===== config.mk =====
export PLATFORM = asap7
export DESIGN_NAME = i2c_bit_ctrl_flat
export DESIGN_NICKNAME = d
export VERILOG_FILES = /design/src/rtl/i2c_bit_ctrl_pkg.sv /design/src/rtl/i2c_bit_ctrl_if.sv /design/src/rtl/i2c_bit_ctrl.sv /design/src/flat_wrapper.sv
export SDC_FILE = /design/constraint.sdc
export NUM_CORES = 1
export LEC_CHECK = 0
export ABC_AREA = 1
export BUFFER_PORTS_ARGS = -buffer_cell BUFx2_ASAP7_75t_R
export CAP_MARGIN = 20
export CORE_MARGIN = 1.2
export CORE_UTILIZATION = 50
export CORNER = BC
export DETAILED_ROUTE_END_ITERATION = 10
export PLACE_DENSITY_LB_ADDON = 0.25
export REMOVE_ABC_BUFFERS = 1
export SKIP_LAST_GASP = 1
export SLEW_MARGIN = 20
export SYNTH_ARGS = -nofsm -noshare
export SYNTH_HDL_FRONTEND = slang
export SYNTH_SLANG_ARGS = --single-unit

===== constraint.sdc =====
# times in ps, capacitances in fF
create_clock -name Clk -period 220 [get_ports Clk]
set_input_delay 22 -clock Clk [delete_from_list [all_inputs] [get_ports Clk]]
set_output_delay 22 -clock Clk [all_outputs]
set_load 1 [all_outputs]

===== src/rtl/i2c_bit_ctrl_pkg.sv =====
// i2c_pkg: shared command encodings, state enum and bus-level table for i2c_bit_ctrl
//   CMD_*    : 2-bit command codes carried on Cmd
//   PH_*     : phase index A..D, held in the low two state bits
//   state_t  : IDLE plus {1'b1, cmd, phase} for the 16 command/phase states
//   phase_levels(): {scl, sda} release pattern for a command in a given phase
package i2c_pkg;

    localparam logic [1:0] CMD_START = 2'd0;
    localparam logic [1:0] CMD_STOP  = 2'd1;
    localparam logic [1:0] CMD_WRITE = 2'd2;
    localparam logic [1:0] CMD_READ  = 2'd3;

    localparam logic [1:0] PH_A = 2'd0;
    localparam logic [1:0] PH_B = 2'd1;
    localparam logic [1:0] PH_C = 2'd2;
    localparam logic [1:0] PH_D = 2'd3;

    typedef enum logic [4:0] {
        IDLE    = 5'b0_00_00,
        START_A = 5'b1_00_00, START_B = 5'b1_00_01, START_C = 5'b1_00_10, START_D = 5'b1_00_11,
        STOP_A  = 5'b1_01_00, STOP_B  = 5'b1_01_01, STOP_C  = 5'b1_01_10, STOP_D  = 5'b1_01_11,
        WR_A    = 5'b1_10_00, WR_B    = 5'b1_10_01, WR_C    = 5'b1_10_10, WR_D    = 5'b1_10_11,
        RD_A    = 5'b1_11_00, RD_B    = 5'b1_11_01, RD_C    = 5'b1_11_10, RD_D    = 5'b1_11_11
    } state_t;

    // START: SDA drops in C while SCL high; STOP: SDA rises in D while SCL high;
    // data bits: SCL high in B and C, SDA steady for the whole bit.
    function automatic logic [1:0] phase_levels(input logic [1:0] cmd, input logic [1:0] ph,
                                                 input logic din);
        logic scl_bit;
        scl_bit = (ph == PH_B) || (ph == PH_C);
        return cmd == CMD_START ? {ph != PH_D, ~ph[1]} :
               cmd == CMD_STOP  ? {ph != PH_A, ph == PH_D} :
               cmd == CMD_WRITE ? {scl_bit, din} : {scl_bit, 1'b1};
    endfunction

endpackage


===== src/rtl/i2c_bit_ctrl_if.sv =====
// i2c_bit_ctrl_if: command, timer and open-drain bus bundle for i2c_bit_ctrl
//   Cmd/CmdValid/CmdReady/Din : command request handshake, Dout/Done : result
//   TimerOut/TimerStart/TimerStop : link to i2c_bit_timer
//   SclIn/SdaIn : bus levels, SclOen/SdaOen : open-drain enables (1 = released)
//   slave modport : the bit controller side, master modport : the driving side
interface i2c_bit_ctrl_if;

    logic [1:0] Cmd;
    logic       CmdValid;
    logic       CmdReady;
    logic       Din;
    logic       Dout;
    logic       Done;
    logic       TimerOut;
    logic       TimerStart;
    logic       TimerStop;
    logic       SclIn;
    logic       SdaIn;
    logic       SclOen;
    logic       SdaOen;

    modport slave (
        input  Cmd, CmdValid, Din, TimerOut, SclIn, SdaIn,
        output CmdReady, Dout, Done, TimerStart, TimerStop, SclOen, SdaOen
    );

    modport master (
        output Cmd, CmdValid, Din, TimerOut, SclIn, SdaIn,
        input  CmdReady, Dout, Done, TimerStart, TimerStop, SclOen, SdaOen
    );

endinterface


===== src/rtl/i2c_bit_ctrl.sv =====
// i2c_bit_ctrl: I2C bit-level sequencer driving START/STOP/WRITE/READ as four timer-paced phases
//   Clk : system clock, rising edge    Rst : synchronous active-high reset
//   bus : i2c_bit_ctrl_if.slave (command handshake, timer link, open-drain SCL/SDA)
//   Optional clock stretching when I2C_STRETCH_EN is defined: a phase B whose SCL is
//   released but still reads low freezes the timer and the phase until SCL goes high.
module i2c_bit_ctrl
    import i2c_pkg::*;
(
    input logic           Clk,
    input logic           Rst,
    i2c_bit_ctrl_if.slave bus
);

    state_t     r_state;
    state_t     w_next;
    logic       r_din;
    logic       r_scl_oen;
    logic       r_sda_oen;
    logic       r_dout;
    logic       r_done;
    logic       w_idle;
    logic       w_tick;
    logic       w_stretch;
    logic       w_din;
    logic       w_done;
    logic       w_sample;
    logic [1:0] w_levels;

    assign w_idle = r_state == IDLE;

`ifdef I2C_STRETCH_EN
    assign w_stretch = r_state[4] && (r_state[1:0] == PH_B) && r_scl_oen && !bus.SclIn;
`else
    logic w_unused_scl;
    assign w_unused_scl = bus.SclIn;
    assign w_stretch    = 1'b0;
`endif

    // TimerOut only advances a phase once a command is running, so a pulse
    // arriving in the accept cycle is dropped.
    assign w_tick = !w_idle && bus.TimerOut && !w_stretch;

    always_ff @(posedge Clk) begin
        if (Rst)
            r_state <= IDLE;
        else
            r_state <= w_next;
    end

    always_comb begin
        w_next = r_state;
        if (w_idle)
            w_next = bus.CmdValid ? state_t'({1'b1, bus.Cmd, PH_A}) : IDLE;
        else if (w_tick)
            w_next = (r_state[1:0] == PH_D) ? IDLE : state_t'(r_state + 5'd1);
    end

    // Bus levels are looked up for the state being entered and then registered,
    // so SclOen/SdaOen change together with the state.
    always_comb begin
        w_din    = w_idle ? bus.Din : r_din;
        w_levels = phase_levels(w_next[3:2], w_next[1:0], w_din);
        w_done   = w_tick && (r_state[1:0] == PH_D);
        w_sample = w_tick && (r_state == RD_C);
    end

    always_ff @(posedge Clk) begin
        if (Rst) begin
            r_din     <= 1'b0;
            r_scl_oen <= 1'b1;
            r_sda_oen <= 1'b1;
            r_dout    <= 1'b0;
            r_done    <= 1'b0;
        end else begin
            r_din  <= w_din;
            r_done <= w_done;
            if (w_next != IDLE) begin
                r_scl_oen <= w_levels[1];
                r_sda_oen <= w_levels[0];
            end
            if (w_sample)
                r_dout <= bus.SdaIn;
        end
    end

    assign bus.CmdReady   = w_idle;
    assign bus.TimerStart = w_idle;
    assign bus.TimerStop  = w_stretch;
    assign bus.SclOen     = r_scl_oen;
    assign bus.SdaOen     = r_sda_oen;
    assign bus.Dout       = r_dout;
    assign bus.Done       = r_done;

endmodule


===== src/flat_wrapper.sv =====
// flat-port wrapper written by rule: the top's interface ports become plain ports
module i2c_bit_ctrl_flat import i2c_pkg::*;
  (Clk, Rst, bus_Cmd, bus_CmdValid, bus_Din, bus_TimerOut, bus_SclIn, bus_SdaIn, bus_CmdReady, bus_Dout, bus_Done, bus_TimerStart, bus_TimerStop, bus_SclOen, bus_SdaOen);
  i2c_bit_ctrl_if bus_i ();
  input logic Clk;
  input logic Rst;
  input wire logic [$bits(bus_i.Cmd)-1:0] bus_Cmd;
  input wire logic [$bits(bus_i.CmdValid)-1:0] bus_CmdValid;
  input wire logic [$bits(bus_i.Din)-1:0] bus_Din;
  input wire logic [$bits(bus_i.TimerOut)-1:0] bus_TimerOut;
  input wire logic [$bits(bus_i.SclIn)-1:0] bus_SclIn;
  input wire logic [$bits(bus_i.SdaIn)-1:0] bus_SdaIn;
  output wire logic [$bits(bus_i.CmdReady)-1:0] bus_CmdReady;
  output wire logic [$bits(bus_i.Dout)-1:0] bus_Dout;
  output wire logic [$bits(bus_i.Done)-1:0] bus_Done;
  output wire logic [$bits(bus_i.TimerStart)-1:0] bus_TimerStart;
  output wire logic [$bits(bus_i.TimerStop)-1:0] bus_TimerStop;
  output wire logic [$bits(bus_i.SclOen)-1:0] bus_SclOen;
  output wire logic [$bits(bus_i.SdaOen)-1:0] bus_SdaOen;
  assign bus_i.Cmd = bus_Cmd;
  assign bus_i.CmdValid = bus_CmdValid;
  assign bus_i.Din = bus_Din;
  assign bus_i.TimerOut = bus_TimerOut;
  assign bus_i.SclIn = bus_SclIn;
  assign bus_i.SdaIn = bus_SdaIn;
  assign bus_CmdReady = bus_i.CmdReady;
  assign bus_Dout = bus_i.Dout;
  assign bus_Done = bus_i.Done;
  assign bus_TimerStart = bus_i.TimerStart;
  assign bus_TimerStop = bus_i.TimerStop;
  assign bus_SclOen = bus_i.SclOen;
  assign bus_SdaOen = bus_i.SdaOen;
  i2c_bit_ctrl u_core (.Clk(Clk), .Rst(Rst), .bus(bus_i));
endmodule

===== asap7_excerpts/config.mk =====
# From asap7/config.mk (excerpt)
# A value set with ?= is a default, which the design's own settings replace.
export DONT_USE_CELLS          = *x1p*_ASAP7* *xp*_ASAP7*
export DONT_USE_CELLS          += SDF* ICG*
export IO_PLACER_H             ?= M4
export IO_PLACER_V             ?= M5
export MIN_ROUTING_LAYER       ?= M2
export MIN_CLK_ROUTING_LAYER   ?= M4
export MAX_ROUTING_LAYER       ?= M7

===== asap7_excerpts/tech.lef =====
# From asap7/lef/asap7_tech_1x_201209.lef (excerpt)
LAYER M2
  TYPE ROUTING ;
  DIRECTION HORIZONTAL ;
  WIDTH 0.018 ;
  PITCH 0.045 0.036 ;
END M2
LAYER M3
  TYPE ROUTING ;
  DIRECTION VERTICAL ;
  PITCH 0.036 ;
  WIDTH 0.018 ;
END M3
LAYER M4
  TYPE ROUTING ;
  DIRECTION HORIZONTAL ;
  PITCH 0.048 ;
  WIDTH 0.024 ;
END M4
LAYER M5
  TYPE ROUTING ;
  DIRECTION VERTICAL ;
  PITCH 0.048 ;
  WIDTH 0.024 ;
END M5
LAYER M6
  TYPE ROUTING ;
  DIRECTION HORIZONTAL ;
  PITCH 0.064 ;
  WIDTH 0.032 ;
END M6
LAYER M7
  TYPE ROUTING ;
  DIRECTION VERTICAL ;
  PITCH 0.064 ;
  WIDTH 0.032 ;
  TYPE ROUTING ;
  DIRECTION VERTICAL ;
END M7
# From asap7/lef/asap7sc7p5t_28_R_1x_220121a.lef (excerpt)
SITE asap7sc7p5t
  CLASS CORE ;
  SIZE 0.054 BY 0.270 ;
END asap7sc7p5t

===== asap7_excerpts/setRC.tcl =====
# From asap7/setRC.tcl (excerpt)
# kohm/um and fF/um, for estimates until the routed wires are extracted.
set_layer_rc -layer M2 -resistance 4.62311E-02 -capacitance 1.84542E-01
set_layer_rc -layer M3 -resistance 3.63251E-02 -capacitance 1.53955E-01
set_layer_rc -layer M4 -resistance 2.03083E-02 -capacitance 1.89434E-01
set_layer_rc -layer M5 -resistance 1.93005E-02 -capacitance 1.71593E-01
set_layer_rc -layer M6 -resistance 1.18619E-02 -capacitance 1.76146E-01
set_layer_rc -layer M7 -resistance 1.25311E-02 -capacitance 1.47030E-01
set_wire_rc -signal -resistance 3.23151E-02 -capacitance 1.73323E-01
set_wire_rc -clock -resistance 5.13971E-02 -capacitance 1.44549E-01

===== asap7_excerpts/cells.lib =====
/* Excerpt of the cell library that the flow read, with its values unchanged. It holds, for a
   selection of cell families, the type with the most total area after synthesis of run 1. Some
   cells of the worst setup path after synthesis of run 1 are included. Delay tables are given for
   some arcs of that path, cut to the rows and columns near its slews and loads. Of an arc's
   conditions, only those that set its delay on the path are kept. Units and nominal conditions, the
   same in each file, are given once. Everything else is left out. */
/* asap7/lib/NLDM/asap7sc7p5t_AO_RVT_FF_nldm_211120.lib.gz */
library (asap7sc7p5t_AO_RVT_FF_nldm_211120) {
  delay_model : table_lookup;
  capacitive_load_unit (1,ff);
  leakage_power_unit : "1pW";
  time_unit : "1ps";
  voltage_unit : "1V";
  nom_temperature : 0;
  nom_voltage : 0.77;
  operating_conditions (PVT_0P77V_0C) {
    process : 1;
    temperature : 0;
    voltage : 0.77;
  }
  lu_table_template (delay_template_7x7_x1) {
    variable_1 : input_net_transition;
    variable_2 : total_output_net_capacitance;
  }
  cell (AOI21x1_ASAP7_75t_R) {
    area : 0.11664;
    leakage_power () {
      value : 80.7926;
    }
    pin (Y) {
      direction : output;
      function : "(!A1 * !B) + (!A2 * !B)";
      max_capacitance : 23.04;
      timing () {
        related_pin : "A2";
        timing_sense : negative_unate;
        timing_type : combinational;
        cell_rise (delay_template_7x7_x1) {
          index_1 ("20, 40, 80");
          index_2 ("0.72, 1.44, 2.88");
          values ( \
            "10.5845, 12.7651, 16.7629", \
            "13.1869, 15.8286, 20.4805", \
            "17.0023, 20.3459, 26.1667" \
          );
        }
      }
    }
    pin (A1) {
      direction : input;
      capacitance : 1.23979;
    }
    pin (A2) {
      direction : input;
      capacitance : 1.08977;
    }
    pin (B) {
      direction : input;
      capacitance : 1.24162;
    }
  }
}
/* asap7/lib/NLDM/asap7sc7p5t_OA_RVT_FF_nldm_211120.lib.gz */
library (asap7sc7p5t_OA_RVT_FF_nldm_211120) {
  lu_table_template (delay_template_7x7_x1) {
    variable_1 : input_net_transition;
    variable_2 : total_output_net_capacitance;
  }
  cell (OAI21x1_ASAP7_75t_R) {
    area : 0.11664;
    leakage_power () {
      value : 91.5746;
    }
    pin (Y) {
      direction : output;
      function : "(!A1 * !A2) + (!B)";
      max_capacitance : 46.08;
      timing () {
        related_pin : "B";
        timing_sense : negative_unate;
        timing_type : combinational;
        when : "(!A1 * A2)";
        cell_fall (delay_template_7x7_x1) {
          index_1 ("5, 10");
          index_2 ("1.44, 2.88, 5.76");
          values ( \
            "7.94793, 10.8912, 16.7177", \
            "9.36725, 12.2977, 18.1639" \
          );
        }
      }
    }
    pin (A1) {
      direction : input;
      capacitance : 1.23921;
    }
    pin (A2) {
      direction : input;
      capacitance : 1.07892;
    }
    pin (B) {
      direction : input;
      capacitance : 1.37889;
    }
  }
}
/* asap7/lib/NLDM/asap7sc7p5t_SIMPLE_RVT_FF_nldm_211120.lib.gz */
library (asap7sc7p5t_SIMPLE_RVT_FF_nldm_250407) {
  lu_table_template (delay_template_7x7) {
    variable_1 : input_net_transition;
    variable_2 : total_output_net_capacitance;
  }
  cell (NOR2x1_ASAP7_75t_R) {
    area : 0.08748;
    pin (Y) {
      direction : output;
      function : "(!A * !B)";
      max_capacitance : 46.08;
      timing () {
        related_pin : "A";
        timing_sense : negative_unate;
        timing_type : combinational;
        cell_fall (delay_template_7x7) {
          index_1 ("20, 40, 80");
          index_2 ("1.44, 2.88, 5.76, 11.52");
          values ( \
            "13.0528, 16.8839, 23.7075, 37.1277", \
            "16.8677, 21.8466, 29.9675, 43.6113", \
            "21.9238, 28.4973, 39.1519, 55.9191" \
          );
        }
      }
    }
    pin (A) {
      direction : input;
      capacitance : 1.08944;
    }
    pin (B) {
      direction : input;
      capacitance : 1.10419;
    }
  }
}
/* asap7/lib/NLDM/asap7sc7p5t_SEQ_RVT_FF_nldm_220123.lib */
library (asap7sc7p5t_SEQ_RVT_FF_nldm_220123) {
  lu_table_template (delay_template_7x7) {
    variable_1 : input_net_transition;
    variable_2 : total_output_net_capacitance;
  }
  cell (DFFHQNx1_ASAP7_75t_R) {
    area : 0.2916;
    leakage_power () {
      value : 150.698;
    }
    pin (QN) {
      direction : output;
      function : "IQN";
      max_capacitance : 46.08;
      timing () {
        related_pin : "CLK";
        timing_sense : non_unate;
        timing_type : rising_edge;
        cell_rise (delay_template_7x7) {
          index_1 ("5, 10");
          index_2 ("5.76, 11.52");
          values ( \
            "51.6495, 67.6078", \
            "53.2093, 69.1807" \
          );
        }
      }
    }
    pin (CLK) {
      direction : input;
      capacitance : 0.52201;
    }
    pin (D) {
      direction : input;
      capacitance : 0.62135;
    }
    ff (IQN,IQNN) {
      clocked_on : "CLK";
      next_state : "!D";
    }
  }
}

[Yosys cells after proc, flatten, opt, wreduce, memory -nomap -nowiden]
Index checks and enable logic that the tools add are counted.
W data, S select, Z words.
Cells by class
  reduce and logical (&&, ||, !) cells: 9
  add/subtract/negate cells: 1
  muxes and demuxes: 8
  equal/unequal tests: 8
  bitwise operators: 1
Operators by type and width (number)
  $mux W5: 4
  $eq A2 B2 Y1 const B: 4
  $add A5 B1 Y5 const B: 1
  $eq A5 B5 Y1 const B: 1
  $logic_not A5 Y1: 1
  $reduce_bool A5 Y1: 1
  $eq A2 B1 Y1 const B: 2
  $mux W2: 2
  $logic_and A1 B1 Y1: 3
  $logic_not A2 Y1: 1
  $mux W1: 2
  $ne A2 B2 Y1 const B: 1
  $reduce_bool A2 Y1: 1
  $logic_not A1 Y1: 1
  $logic_or A1 B1 Y1: 1
  $not A1 Y1: 1
Word-level totals
  logic and storage cells: 33
  register bits after elaboration: 10
  input bits: 9
  output and inout port bits: 7

[Depth between registers and ports, before layout]
Gate-level depths: netlist of run 1.
  depth in word-level cells: 9
  depth in mapped cells: 10
  mapped depth without buffers: 9

[Worst setup path after synthesis of run 1]
OpenSTA, ideal clock, no wires.
  kind: register to register
  start: register u_core.r_state[0]
  end: register u_core.r_sda_oen, in the netlist u_core.bus.SdaOen
  arrival time: 165.0 ps
  path slack: 39.6 ps
  setup time: 15.4 ps
  buffers on the path: 0
  data required time: 204.6 ps
  period minus slack after synthesis: 180.4 ps
  cell stages (with the launch flop): 9
  cell sequence: DFFHQNx1 NOR2x1 AOI21x1 AOI21x1 NAND2x2 NOR2x2 INVx2 OAI21x1 NAND2x2
On the way
  cells in the longest elaborated chain, start to end: 9
  elaborated cells between the ends (all ways): 18
  those cells by class: add/sub: 1; eq/ne: 4; mux: 7; bitwise: 1; reduce/logical: 5
RTL lines
  from (decl): RTL line i2c_bit_ctrl.sv:14  | state_t r_state;
  from (signal assigned): RTL line i2c_bit_ctrl.sv:47  | r_state <= w_next;
  parallel branches: the longest is 9 deep, another holds $add A5 B1 Y5
  to (signal assigned): RTL line i2c_bit_ctrl.sv:79  | r_sda_oen <= w_levels[0];
  to (decl): RTL line i2c_bit_ctrl.sv:18  | logic r_sda_oen;
Several ways; the timed one is not identified.
A chain may end at the register's enable or synchronous reset.

[Final worst setup path of run 1]
  start: register u_core.r_state[1]
  end: register u_core.r_sda_oen, in the netlist u_core.bus.SdaOen
Same word-level chain as after synthesis.

[The excerpt's cells in the synthesized netlist of run 1]
Cells by type
  DFFHQNx1: number 10, area of all instances 2.916 um^2
  OAI21x1: number 10, area of all instances 1.166 um^2
  AOI21x1: number 9, area of all instances 1.050 um^2
  NOR2x1: number 7, area of all instances 0.612 um^2
  types not in the excerpt (15): number 48, area of all instances 4.287 um^2
  total: number 84, area of all instances 10.031 um^2

[Worst setup path after synthesis of run 1, arc by arc]
OpenSTA, ideal clock, no wires.
Start of the path
  kind: register to register
  clock arrival at the launching flip-flop: 0.0 ps
Arc by arc
  DFFHQNx1: pins CLK to QN, edge in and out rise to rise, slew at the input 0.0 ps, load 6.39 fF, arc delay 51.8 ps
  NOR2x1: pins A to Y, edge in and out rise to fall, slew at the input 45.5 ps, load 3.92 fF, arc delay 25.8 ps
  AOI21x1: pins A2 to Y, edge in and out fall to rise, slew at the input 31.1 ps, load 1.24 fF, arc delay 13.8 ps
  AOI21x1: pins B to Y, edge in and out rise to fall, slew at the input 18.3 ps, load 4.36 fF, arc delay 15.9 ps
  NAND2x2: pins A to Y, edge in and out fall to rise, slew at the input 25.2 ps, load 4.22 fF, arc delay 18.0 ps
  NOR2x2: pins A to Y, edge in and out rise to fall, slew at the input 21.4 ps, load 3.50 fF, arc delay 14.1 ps
  INVx2: pins A to Y, edge in and out fall to rise, slew at the input 16.0 ps, load 1.38 fF, arc delay 7.4 ps
  OAI21x1: pins B to Y, edge in and out rise to fall, slew at the input 8.5 ps, load 2.22 fF, arc delay 10.5 ps
  NAND2x2: pins B to Y, edge in and out fall to rise, slew at the input 15.0 ps, load 0.62 fF, arc delay 7.6 ps
End of the path
  arrival time: 165.0 ps
  data required time: 204.6 ps
  path slack: 39.6 ps

==> impl_metrics.yaml, run 1 <==
outcome:
  status: "finished clean"
route:
  dr.pass1.iters: 2
  initialDrtViolationCount: 2
  post_drt_via_cell_ratio: 5.178
  routedLengthm2_um: 57
  m3WireLength_um: 68
  wl_m4_um: 9
  post_detailed_route_wirelength_per_cell_um: 1.140
  vias: 668
  wirelength_um: 147
  route.antenna.remaining_nets: 0
  drc: 0
timing:
  slew_headroom_pct: 82.47
  grt_setup_unrepaired: "false"
  fmaxAchievable_mhz: 5212
  timing_max_transition_violations_final: 0
  final_min_period_over_clock_period_pct: 87.21
  tns_ps: 0
  min_period_ps: 191.9
  setup_violations: 0
  report.final.hold_viol_count: 0
  worstMarginPinSlew_ps: 56.11
  finClkSkew_ps: 1.487
finish:
  ff_latch_area_um2: 2.916
  flow.area_growth_from_synthesis_pct: 18.46
  finalNetCount: 107
  multi_input_comb_area_um2: 6.007
  num_antenna_cells: 0
  n_fill_cell: 115
  layout_cell_share_with_drive_strength_beyond_1_pct: 35.05
setup_path:
  crit_path_start: "u_core.r_state[1]"
  end_kind: "flop"
  worst-path-max-fanout: 6
  cp.arrival_ps: 214
  type_of_the_worst_setup_path: "reg2reg"
  crit_path_start_kind: "flop"
  worst_ep_required_ps: 242
  worst_r2r_startpoint: "u_core.r_state[1]"
synth:
  sequential_area_share_after_synthesis_pct: 29.07
  post_synth.cell_area_avg_um2: 0.1194
  yosysWarningCount: 1
  top_cell_type_by_total_area_after_synthesis: "DFFHQNx1"
  netlist.area_leader.share_pct: 29.07
  mappedNetlistArea_um2: 10.03
  ys_types: 19
  postSynthCellCount: 84
  cells_taking_the_most_area_after_synthesis: "DFFHQNx1 (29%), OAI21x1 (12%), AOI21x1 (10%), NAND2x1 (8.7%), NAND2x2 (7.3%)"
  yosys_register_bits: 10
floorplan:
  floorplan.die.height_um: 6.879
  design.die.area_um2: 47.32
  placeableCoreArea_um2: 19.13
  floorplan.rows: 16
  starting_utilization_of_the_core_area_pct: 52.44
  die_w_um: 6.879
  num_io_pins: 16
clocking:
  postCtsSetupBuffers: 0
  cts_root_buffer: "BUFx2"
  tritoncts: "built"
  insertion_delay_ps: 29
  cts_hold_buf: 0
  cts_made_buffers: 3
  ctsResizeCount: 0
  htreeDepth: 1
  clock_path_buffers: 2
  cts.sinks: 10
  clkTransAtPathRegs_ps: 15
global_routing:
  vias_in_the_first_global_route: 664
  grt_usage_pct: 4.253
  grt_start_max_net_pins: 7
  overflow: 0
  grt_first_pass_wirelength_um: 254
min_path:
  min-delay-start: "Rst"
  worstHoldPathType: "in2reg"
pwr:
  power.static_leakage_uw: 0.006855
  irDropWorstVdd_v: 0.006188
  design_power_total_uw: 302.3
  power_density_nw_per_um2: 25440
placed_design:
  finalWeightedCongestion: 0.4537
  numPortBuffers: 13
  detailedPlacementHpwl_um: 128.4
run:
  drv.max_cap_violation_count: 0
[final cells by class]
type	instances	area share (%)
multi-input combinational	54	50.55
sequential	10	24.54
timing repair buffer	13	7.975
tap	32	7.853
inverter	15	5.890
clock buffer	4	2.822
tie	1	0.3681
[worst max-delay path, stage by stage (launching register included)]
cell	delay [ps]
DFFHQNx1	60
INVx1	30
AOI21x1	15
AOI21x1	17
NAND2x2	19
NOR2x2	15
INVx2	8
OAI21x1	11
NAND2x2	8
[power by group]
part	internal, uW	switching, uW	total, uW
sequential	88.8	12.0	101
combinational	55.0	92.3	147
clock	29.2	25.0	54.2
[synth_stat cells, drive strengths merged]
cell,instances
AND3,1
NAND2,15
AOI21,9
OAI21,10
XOR2,2
NAND3,1
OA211,1
AND2,4
NOR2,10
BUF,4
DFFHQN,10
INV,15
OR4,1
TIELO,1
[cell families (layout without fill, tap and decap cells)]
logic type	count (synthesis)	after routing	synth area share, %
simple gates	32	32	33.43
buf+inv	19	32	10.61
flops	10	10	29.07
xor+xnor	2	2	3.198
other cells	1	1	0.4360
compound gates	20	20	23.26
[stage by stage]
step           instance area [um^2]  std cells  setup slack [ps]  hold WS, ps  utilization, %
2_1_floorplan                 9.667         80             34.74        18.40               -
3_3_place_gp                  11.55        125             27.65        40.31           60.37
3_5_place_dp                  11.55        125             24.74        40.58           60.37
4_1_cts                       11.88        129             29.09        6.925           62.12
5_1_grt                       11.88        129             21.02        7.464           62.12
6_report                      11.88        129             28.14        7.839           62.12
[sequential cells by signal, summed over array words and instances, names as in the netlist]
signal	flops
u_core.bus.Dout	1
u_core.r_din	1
u_core.bus.SclOen	1
u_core.r_state	5
u_core.bus.SdaOen	1
u_core.bus.Done	1
[cells in the final DEF, fill, tap and decap left out]
master     n
INVx3      1
INVx1     13
INVx2      1
NOR2x2     3
TIELOx1    1
XOR2x2     2
AND2x2     4
NAND2x2    5
OAI21x1   10
BUFx4f     1
NAND3x1    1
AOI21x1    9
AND3x1     1
OR4x1      1
NOR2x1     7
NAND2x1   10
OA211x2    1
DFFHQNx1  10
BUFx2     16
[layer usage]
metal	share of wire (%)	track usage [%]	vias to the layer above
M1	-	-	281
M2	39	8.177	349
M3	46	7.950	24
M4	6.1	1.885	14
M5	7.5	2.902	0
M6	0	0	0
M7	0	0	-
[worst paths after layout]
path              slack [ps]           endpoint  cells past startpoint
hold / removal             8  u_core.r_state[4]                      2
hold reg to reg           45  u_core.bus.SclOen                      3
setup / recovery          28  u_core.bus.SdaOen                      8
setup reg to reg          28  u_core.bus.SdaOen                      8
Note: power is estimated with default switching activity, not from simulation.
==> inputs of run 2 (changes only) <==
==> constraint.sdc (replaced) <==
# times in ps, capacitances in fF
create_clock -name Clk -period 220 [get_ports Clk]
set_input_delay 0 -clock Clk [delete_from_list [all_inputs] [get_ports Clk]]
set_output_delay 0 -clock Clk [all_outputs]
set_load 1 [all_outputs]
==> impl_metrics.yaml, run 2 (same netlist as run 1, synthesis figures left out) <==
timing:
  min_period_ps: 191.5
  finClkSkew_ps: 1.372
  setup_violations: 0
  timing_max_transition_violations_final: 0
  report.final.hold_viol_count: 0
  slew_headroom_pct: 82.53
  grt_setup_unrepaired: "false"
  worstMarginPinSlew_ps: 55.91
  tns_ps: 0
  fmaxAchievable_mhz: 5222
  final_min_period_over_clock_period_pct: 87.04
route:
  m3WireLength_um: 70
  vias: 708
  post_drt_via_cell_ratio: 5.244
  route.antenna.remaining_nets: 0
  routedLengthm2_um: 63
  wl_m4_um: 8
  dr.pass1.iters: 1
  wirelength_um: 152
  drc: 0
  initialDrtViolationCount: 0
  post_detailed_route_wirelength_per_cell_um: 1.126
pwr:
  power.static_leakage_uw: 0.007116
  comb_power_share_pct: 49.3
  design_power_total_uw: 305.7
  p_int_uw: 174.8
  power_density_nw_per_um2: 24810
  irDropWorstVdd_v: 0.006417
  sw_frac_of_total_pct: 42.82
  share_seq_of_total_power_pct: 32.9
  power.clock.fraction_pct: 17.8
  net-switching-power_uw: 130.9
global_routing:
  overflow: 0
  vias_in_the_first_global_route: 706
  grt_first_pass_wirelength_um: 280
  grt_start_max_net_pins: 7
  grt_usage_pct: 4.612
setup_path:
  crit_path_start_kind: "flop"
  worst_r2r_endpoint: "u_core.bus.SdaOen"
  r2r_cells: 8
  cp.arrival_ps: 214
  setup.reg_to_reg.worst_slack_ps: 29
  worst_r2r_startpoint: "u_core.r_state[1]"
  type_of_the_worst_setup_path: "reg2reg"
  end_kind: "flop"
  worst_ep_required_ps: 242
  worst-path-max-fanout: 6
clocking:
  tritoncts: "built"
  htreeDepth: 1
  cts_made_buffers: 3
  clkTransAtPathRegs_ps: 15
  clock_path_buffers: 2
  cts_root_buffer: "BUFx2"
  insertion_delay_ps: 29
  ctsResizeCount: 0
  cts.sinks: 10
  postCtsSetupBuffers: 0
finish:
  num_antenna_cells: 0
  leading_cell_type_in_the_layout_fill_and_taps_excluded: "BUFx2"
  finalNetCount: 113
  layout_cell_share_with_drive_strength_beyond_1_pct: 38.83
  largest_register_ffs: 5
  top_register: "u_core.r_state"
  commonest_cells_after_routing_fill_and_taps_aside: "BUFx2 (22), INVx1 (13), NAND2x1 (10), OAI21x1 (10), DFFHQNx1 (10)"
  flow.area_growth_from_synthesis_pct: 22.82
floorplan:
  die_w_um: 6.879
  starting_utilization_of_the_core_area_pct: 52.44
  floorplan.rows: 16
  design.die.area_um2: 47.32
  floorplan.die.height_um: 6.879
  placeableCoreArea_um2: 19.13
  num_io_pins: 16
placed_design:
  numPortBuffers: 13
  finalWeightedCongestion: 0.4536
  detailedPlacementHpwl_um: 126.7
min_path:
  worstHoldPathType: "in2reg"
  holdPathEnd: "u_core.bus.Dout"
  hold-path-cell-count: 3
  min-delay-start: "bus_SdaIn"
outcome:
  status: "finished clean"
run:
  drv.max_cap_violation_count: 0
run 2: cell count changes in the layout (fill, tap and decap cells not counted), sizes merged:
cell,change
BUF,+6
run 2: final cells by class:
class                      count  area (um^2)
sequential                    10        2.916
inverter                      15       0.6998
fill                         104        6.809
multi-input combinational     54        6.007
clock buffer                   4       0.3353
timing repair buffer          19        1.385
tie                            1      0.04374
tap                           32       0.9331
run 2: critical path, stage by stage (launching register included):
cell,delay [ps]
DFFHQNx1,60
INVx1,31
AOI21x1,15
AOI21x1,17
NAND2x2,19
NOR2x2,15
INVx2,8
OAI21x1,11
NAND2x2,8
run 2: repair_timing:
action                                 in CTS  in global routing
hold buffers                                6                  0
endpoints found under the hold margin       7                  0
setup endpoints to repair                   0                  0
run 2: through the flow:
step           cells  hold WS [ps]  util (%)  instance area (um^2)  worst slack (ps)
6_report         135         2.294     64.41                 12.32             28.51
5_1_grt          135       0.07206     64.41                 12.32             20.55
4_1_cts          135         1.566     64.41                 12.32             29.77
3_5_place_dp     125         18.58     60.37                 11.55             25.44
3_3_place_gp     125         18.32     60.37                 11.55             27.59
2_1_floorplan     80        -3.600         -                 9.667             34.74
run 2: power groups by stage:
stage | Clock [uW] | Sequential (uW) | Combinational, uW
after CTS | 55.5 | 101 | 152
after detailed placement | 0 | 103 | 149
after global routing | 58.0 | 102 | 159
after floorplan | 0 | 102 | 125
final | 54.4 | 101 | 151
after global placement | 0 | 103 | 148
run 2: metal layers:
| metal | track usage (%) | part of all wire [%] | up-vias |
|---|---|---|---|
| M7 | 0 | 0 | - |
| M6 | 0 | 0 | 0 |
| M5 | 2.990 | 6.6 | 0 |
| M4 | 1.799 | 5.3 | 14 |
| M3 | 8.607 | 46 | 30 |
| M2 | 9.234 | 41 | 370 |
| M1 | - | - | 294 |
run 2: worst max path at each step:
stage	startpoint	end	slack, ps
floorplan	u_core.r_state[1]	u_core.bus.SdaOen	35
global placement	u_core.r_state[1]	u_core.bus.SdaOen	28
detailed placement	u_core.r_state[1]	u_core.bus.SdaOen	25
CTS	u_core.r_state[1]	u_core.bus.SdaOen	30
global route	u_core.r_state[1]	u_core.bus.SdaOen	21
finish	u_core.r_state[1]	u_core.bus.SdaOen	29
==> inputs of run 3 (changes only) <==
--- a/config.mk
+++ b/config.mk
@@ -8,6 +8,7 @@
 export ABC_AREA = 1
 export BUFFER_PORTS_ARGS = -buffer_cell BUFx2_ASAP7_75t_R
 export CAP_MARGIN = 20
+export CORE_ASPECT_RATIO = 1.1
 export CORE_MARGIN = 1.2
 export CORE_UTILIZATION = 50
 export CORNER = BC
==> impl_metrics.yaml, run 3 (same netlist as run 1, synthesis figures left out) <==
pwr:
  design_power_total_uw: 290.9
  power.clock.fraction_pct: 13.9
  p_int_uw: 164.1
  share_seq_of_total_power_pct: 34.6
  net-switching-power_uw: 126.8
  power_density_nw_per_um2: 23840
  sw_frac_of_total_pct: 43.59
  comb_power_share_pct: 51.5
  power.static_leakage_uw: 0.007029
  irDropWorstVdd_v: 0.005678
route:
  wirelength_um: 145
  vias: 667
  drc: 0
  m3WireLength_um: 65
  routedLengthm2_um: 57
  top_layer_used: "M5"
  post_drt_via_cell_ratio: 4.978
  dr.pass1.iters: 2
  post_detailed_route_wirelength_per_cell_um: 1.082
  route.antenna.remaining_nets: 0
  wl_m4_um: 9
  initialDrtViolationCount: 1
min_path:
  holdPathEnd: "u_core.bus.Dout"
  worstHoldPathType: "in2reg"
  hold-path-cell-count: 3
  min-delay-start: "bus_SdaIn"
finish:
  finalNetCount: 113
  num_antenna_cells: 0
  largest_register_ffs: 5
  layoutNonFillerInstCount: 134
  top_register: "u_core.r_state"
  final_core_util_pct: 67.07
  layout_cell_share_with_drive_strength_beyond_1_pct: 38.24
  flow.area_growth_from_synthesis_pct: 21.66
  leading_cell_type_in_the_layout_fill_and_taps_excluded: "BUFx2"
  n_fill_cell: 99
  multi_input_comb_area_um2: 6.007
  ff_latch_area_um2: 2.916
  commonest_cells_after_routing_fill_and_taps_aside: "BUFx2 (22), INVx1 (13), NAND2x1 (10), OAI21x1 (10), DFFHQNx1 (10)"
placed_design:
  detailedPlacementHpwl_um: 129.1
  finalWeightedCongestion: 0.4545
  numPortBuffers: 13
  place.detailed.instances: 125
  place_ws_ps: 25.91
timing:
  setup_violations: 0
  post_route_setup_slack_ps: 30.93
  finClkSkew_ps: 1.250
  timing_max_transition_violations_final: 0
  final_min_period_over_clock_period_pct: 85.94
  worstMarginPinSlew_ps: 55.40
  slew_headroom_pct: 82.69
  tns_ps: 0
  min_period_ps: 189.1
  fmaxAchievable_mhz: 5289
  report.final.hold_viol_count: 0
  grt_setup_unrepaired: "false"
clocking:
  postCtsSetupBuffers: 0
  insertion_delay_ps: 29
  cts_made_buffers: 3
  cts_root_buffer: "BUFx2"
  cts_hold_buf: 6
  tritoncts: "built"
  cts.sinks: 10
  ctsResizeCount: 0
  htreeDepth: 1
  clock_path_buffers: 2
  clkTransAtPathRegs_ps: 13
floorplan:
  placeableCoreArea_um2: 18.20
  floorplan.rows: 16
  floorplan.die.height_um: 7.097
  die_w_um: 6.670
  num_io_pins: 16
  design.die.area_um2: 47.34
  starting_utilization_of_the_core_area_pct: 55.13
setup_path:
  worst-path-buf-inv: 2
  r2r_cells: 8
  crit_path_max_incr_delay_ps: 59
  worst_ep_required_ps: 242
  worst_r2r_startpoint: "u_core.r_state[1]"
  worst_path_dominant_cell_family: "flip-flops"
  type_of_the_worst_setup_path: "reg2reg"
  cp.arrival_ps: 211
  worst_r2r_endpoint: "u_core.bus.SdaOen"
  setup.reg_to_reg.worst_slack_ps: 31
  crit_path_start_kind: "flop"
  worst-path-max-fanout: 6
  crit_chain: "INVx1, AOI21x1, AOI21x1, NAND2x2, NOR2x2, INVx2, OAI21x1, NAND2x2"
  critPathSlowestCell: "DFFHQNx1"
  end_kind: "flop"
global_routing:
  overflow: 0
  grt_start_max_net_pins: 7
  vias_in_the_first_global_route: 672
  grt_usage_pct: 4.751
  grt_first_pass_wirelength_um: 266
run:
  drv.max_cap_violation_count: 0
outcome:
  status: "finished clean"
## run 3: cell types whose count changed in the layout (fill, tap and decap cells not counted)
cell | before | now
BUFx4f | 1 | 0
## run 3: worst reg2reg max path: cells and delay by family (launching register included)
family | cells | stage delay [ps]
DFF | 1 | 59
buffers and inverters | 2 | 38
AOI/OAI and AO/OA | 3 | 43
and+or+nand+nor | 3 | 42
## run 3: final cells by class
class,count,share of cell area [%]
clock buffers,3,1.792
inverters,15,5.735
multi-input cells,54,49.22
flip-flops and latches,10,23.89
well taps,32,7.646
tie cells,1,0.3584
repair buffers,19,11.35
## run 3: worst max path at each step
stage | from | to | slack, ps | cells after the start
after floorplan | u_core.r_state[1] | u_core.bus.SdaOen | 35 | 8
after global placement | u_core.r_state[1] | u_core.bus.SdaOen | 28 | 8
after detailed placement | u_core.r_state[1] | u_core.bus.SdaOen | 26 | 8
after CTS | u_core.r_state[1] | u_core.bus.SdaOen | 31 | 8
final | u_core.r_state[1] | u_core.bus.SdaOen | 31 | 8
after global routing | u_core.r_state[1] | u_core.bus.SdaOen | 23 | 8
## run 3: per-stage QoR
step	area (um^2)	hold WS, ps
after floorplan	9.667	-3.600
after global placement	11.55	18.26
after detailed placement	11.55	18.27
after CTS	12.20	2.304
after global routing	12.20	1.636
final	12.20	3.175
## run 3: power by group through the flow
stage	Clock, uW	Sequential, uW	Combinational [uW]
5_1_grt	44.0	102	159
3_3_place_gp	0	103	148
2_1_floorplan	0	102	125
3_5_place_dp	0	103	149
6_report	40.4	101	150
4_1_cts	41.6	101	151
## run 3: routing by layer
metal | vias up | GRT usage, %
M7 | - | 0
M6 | 0 | 0
M5 | 0 | 3.714
M4 | 15 | 2.202
M3 | 30 | 8.187
M2 | 330 | 9.539
M1 | 292 | -
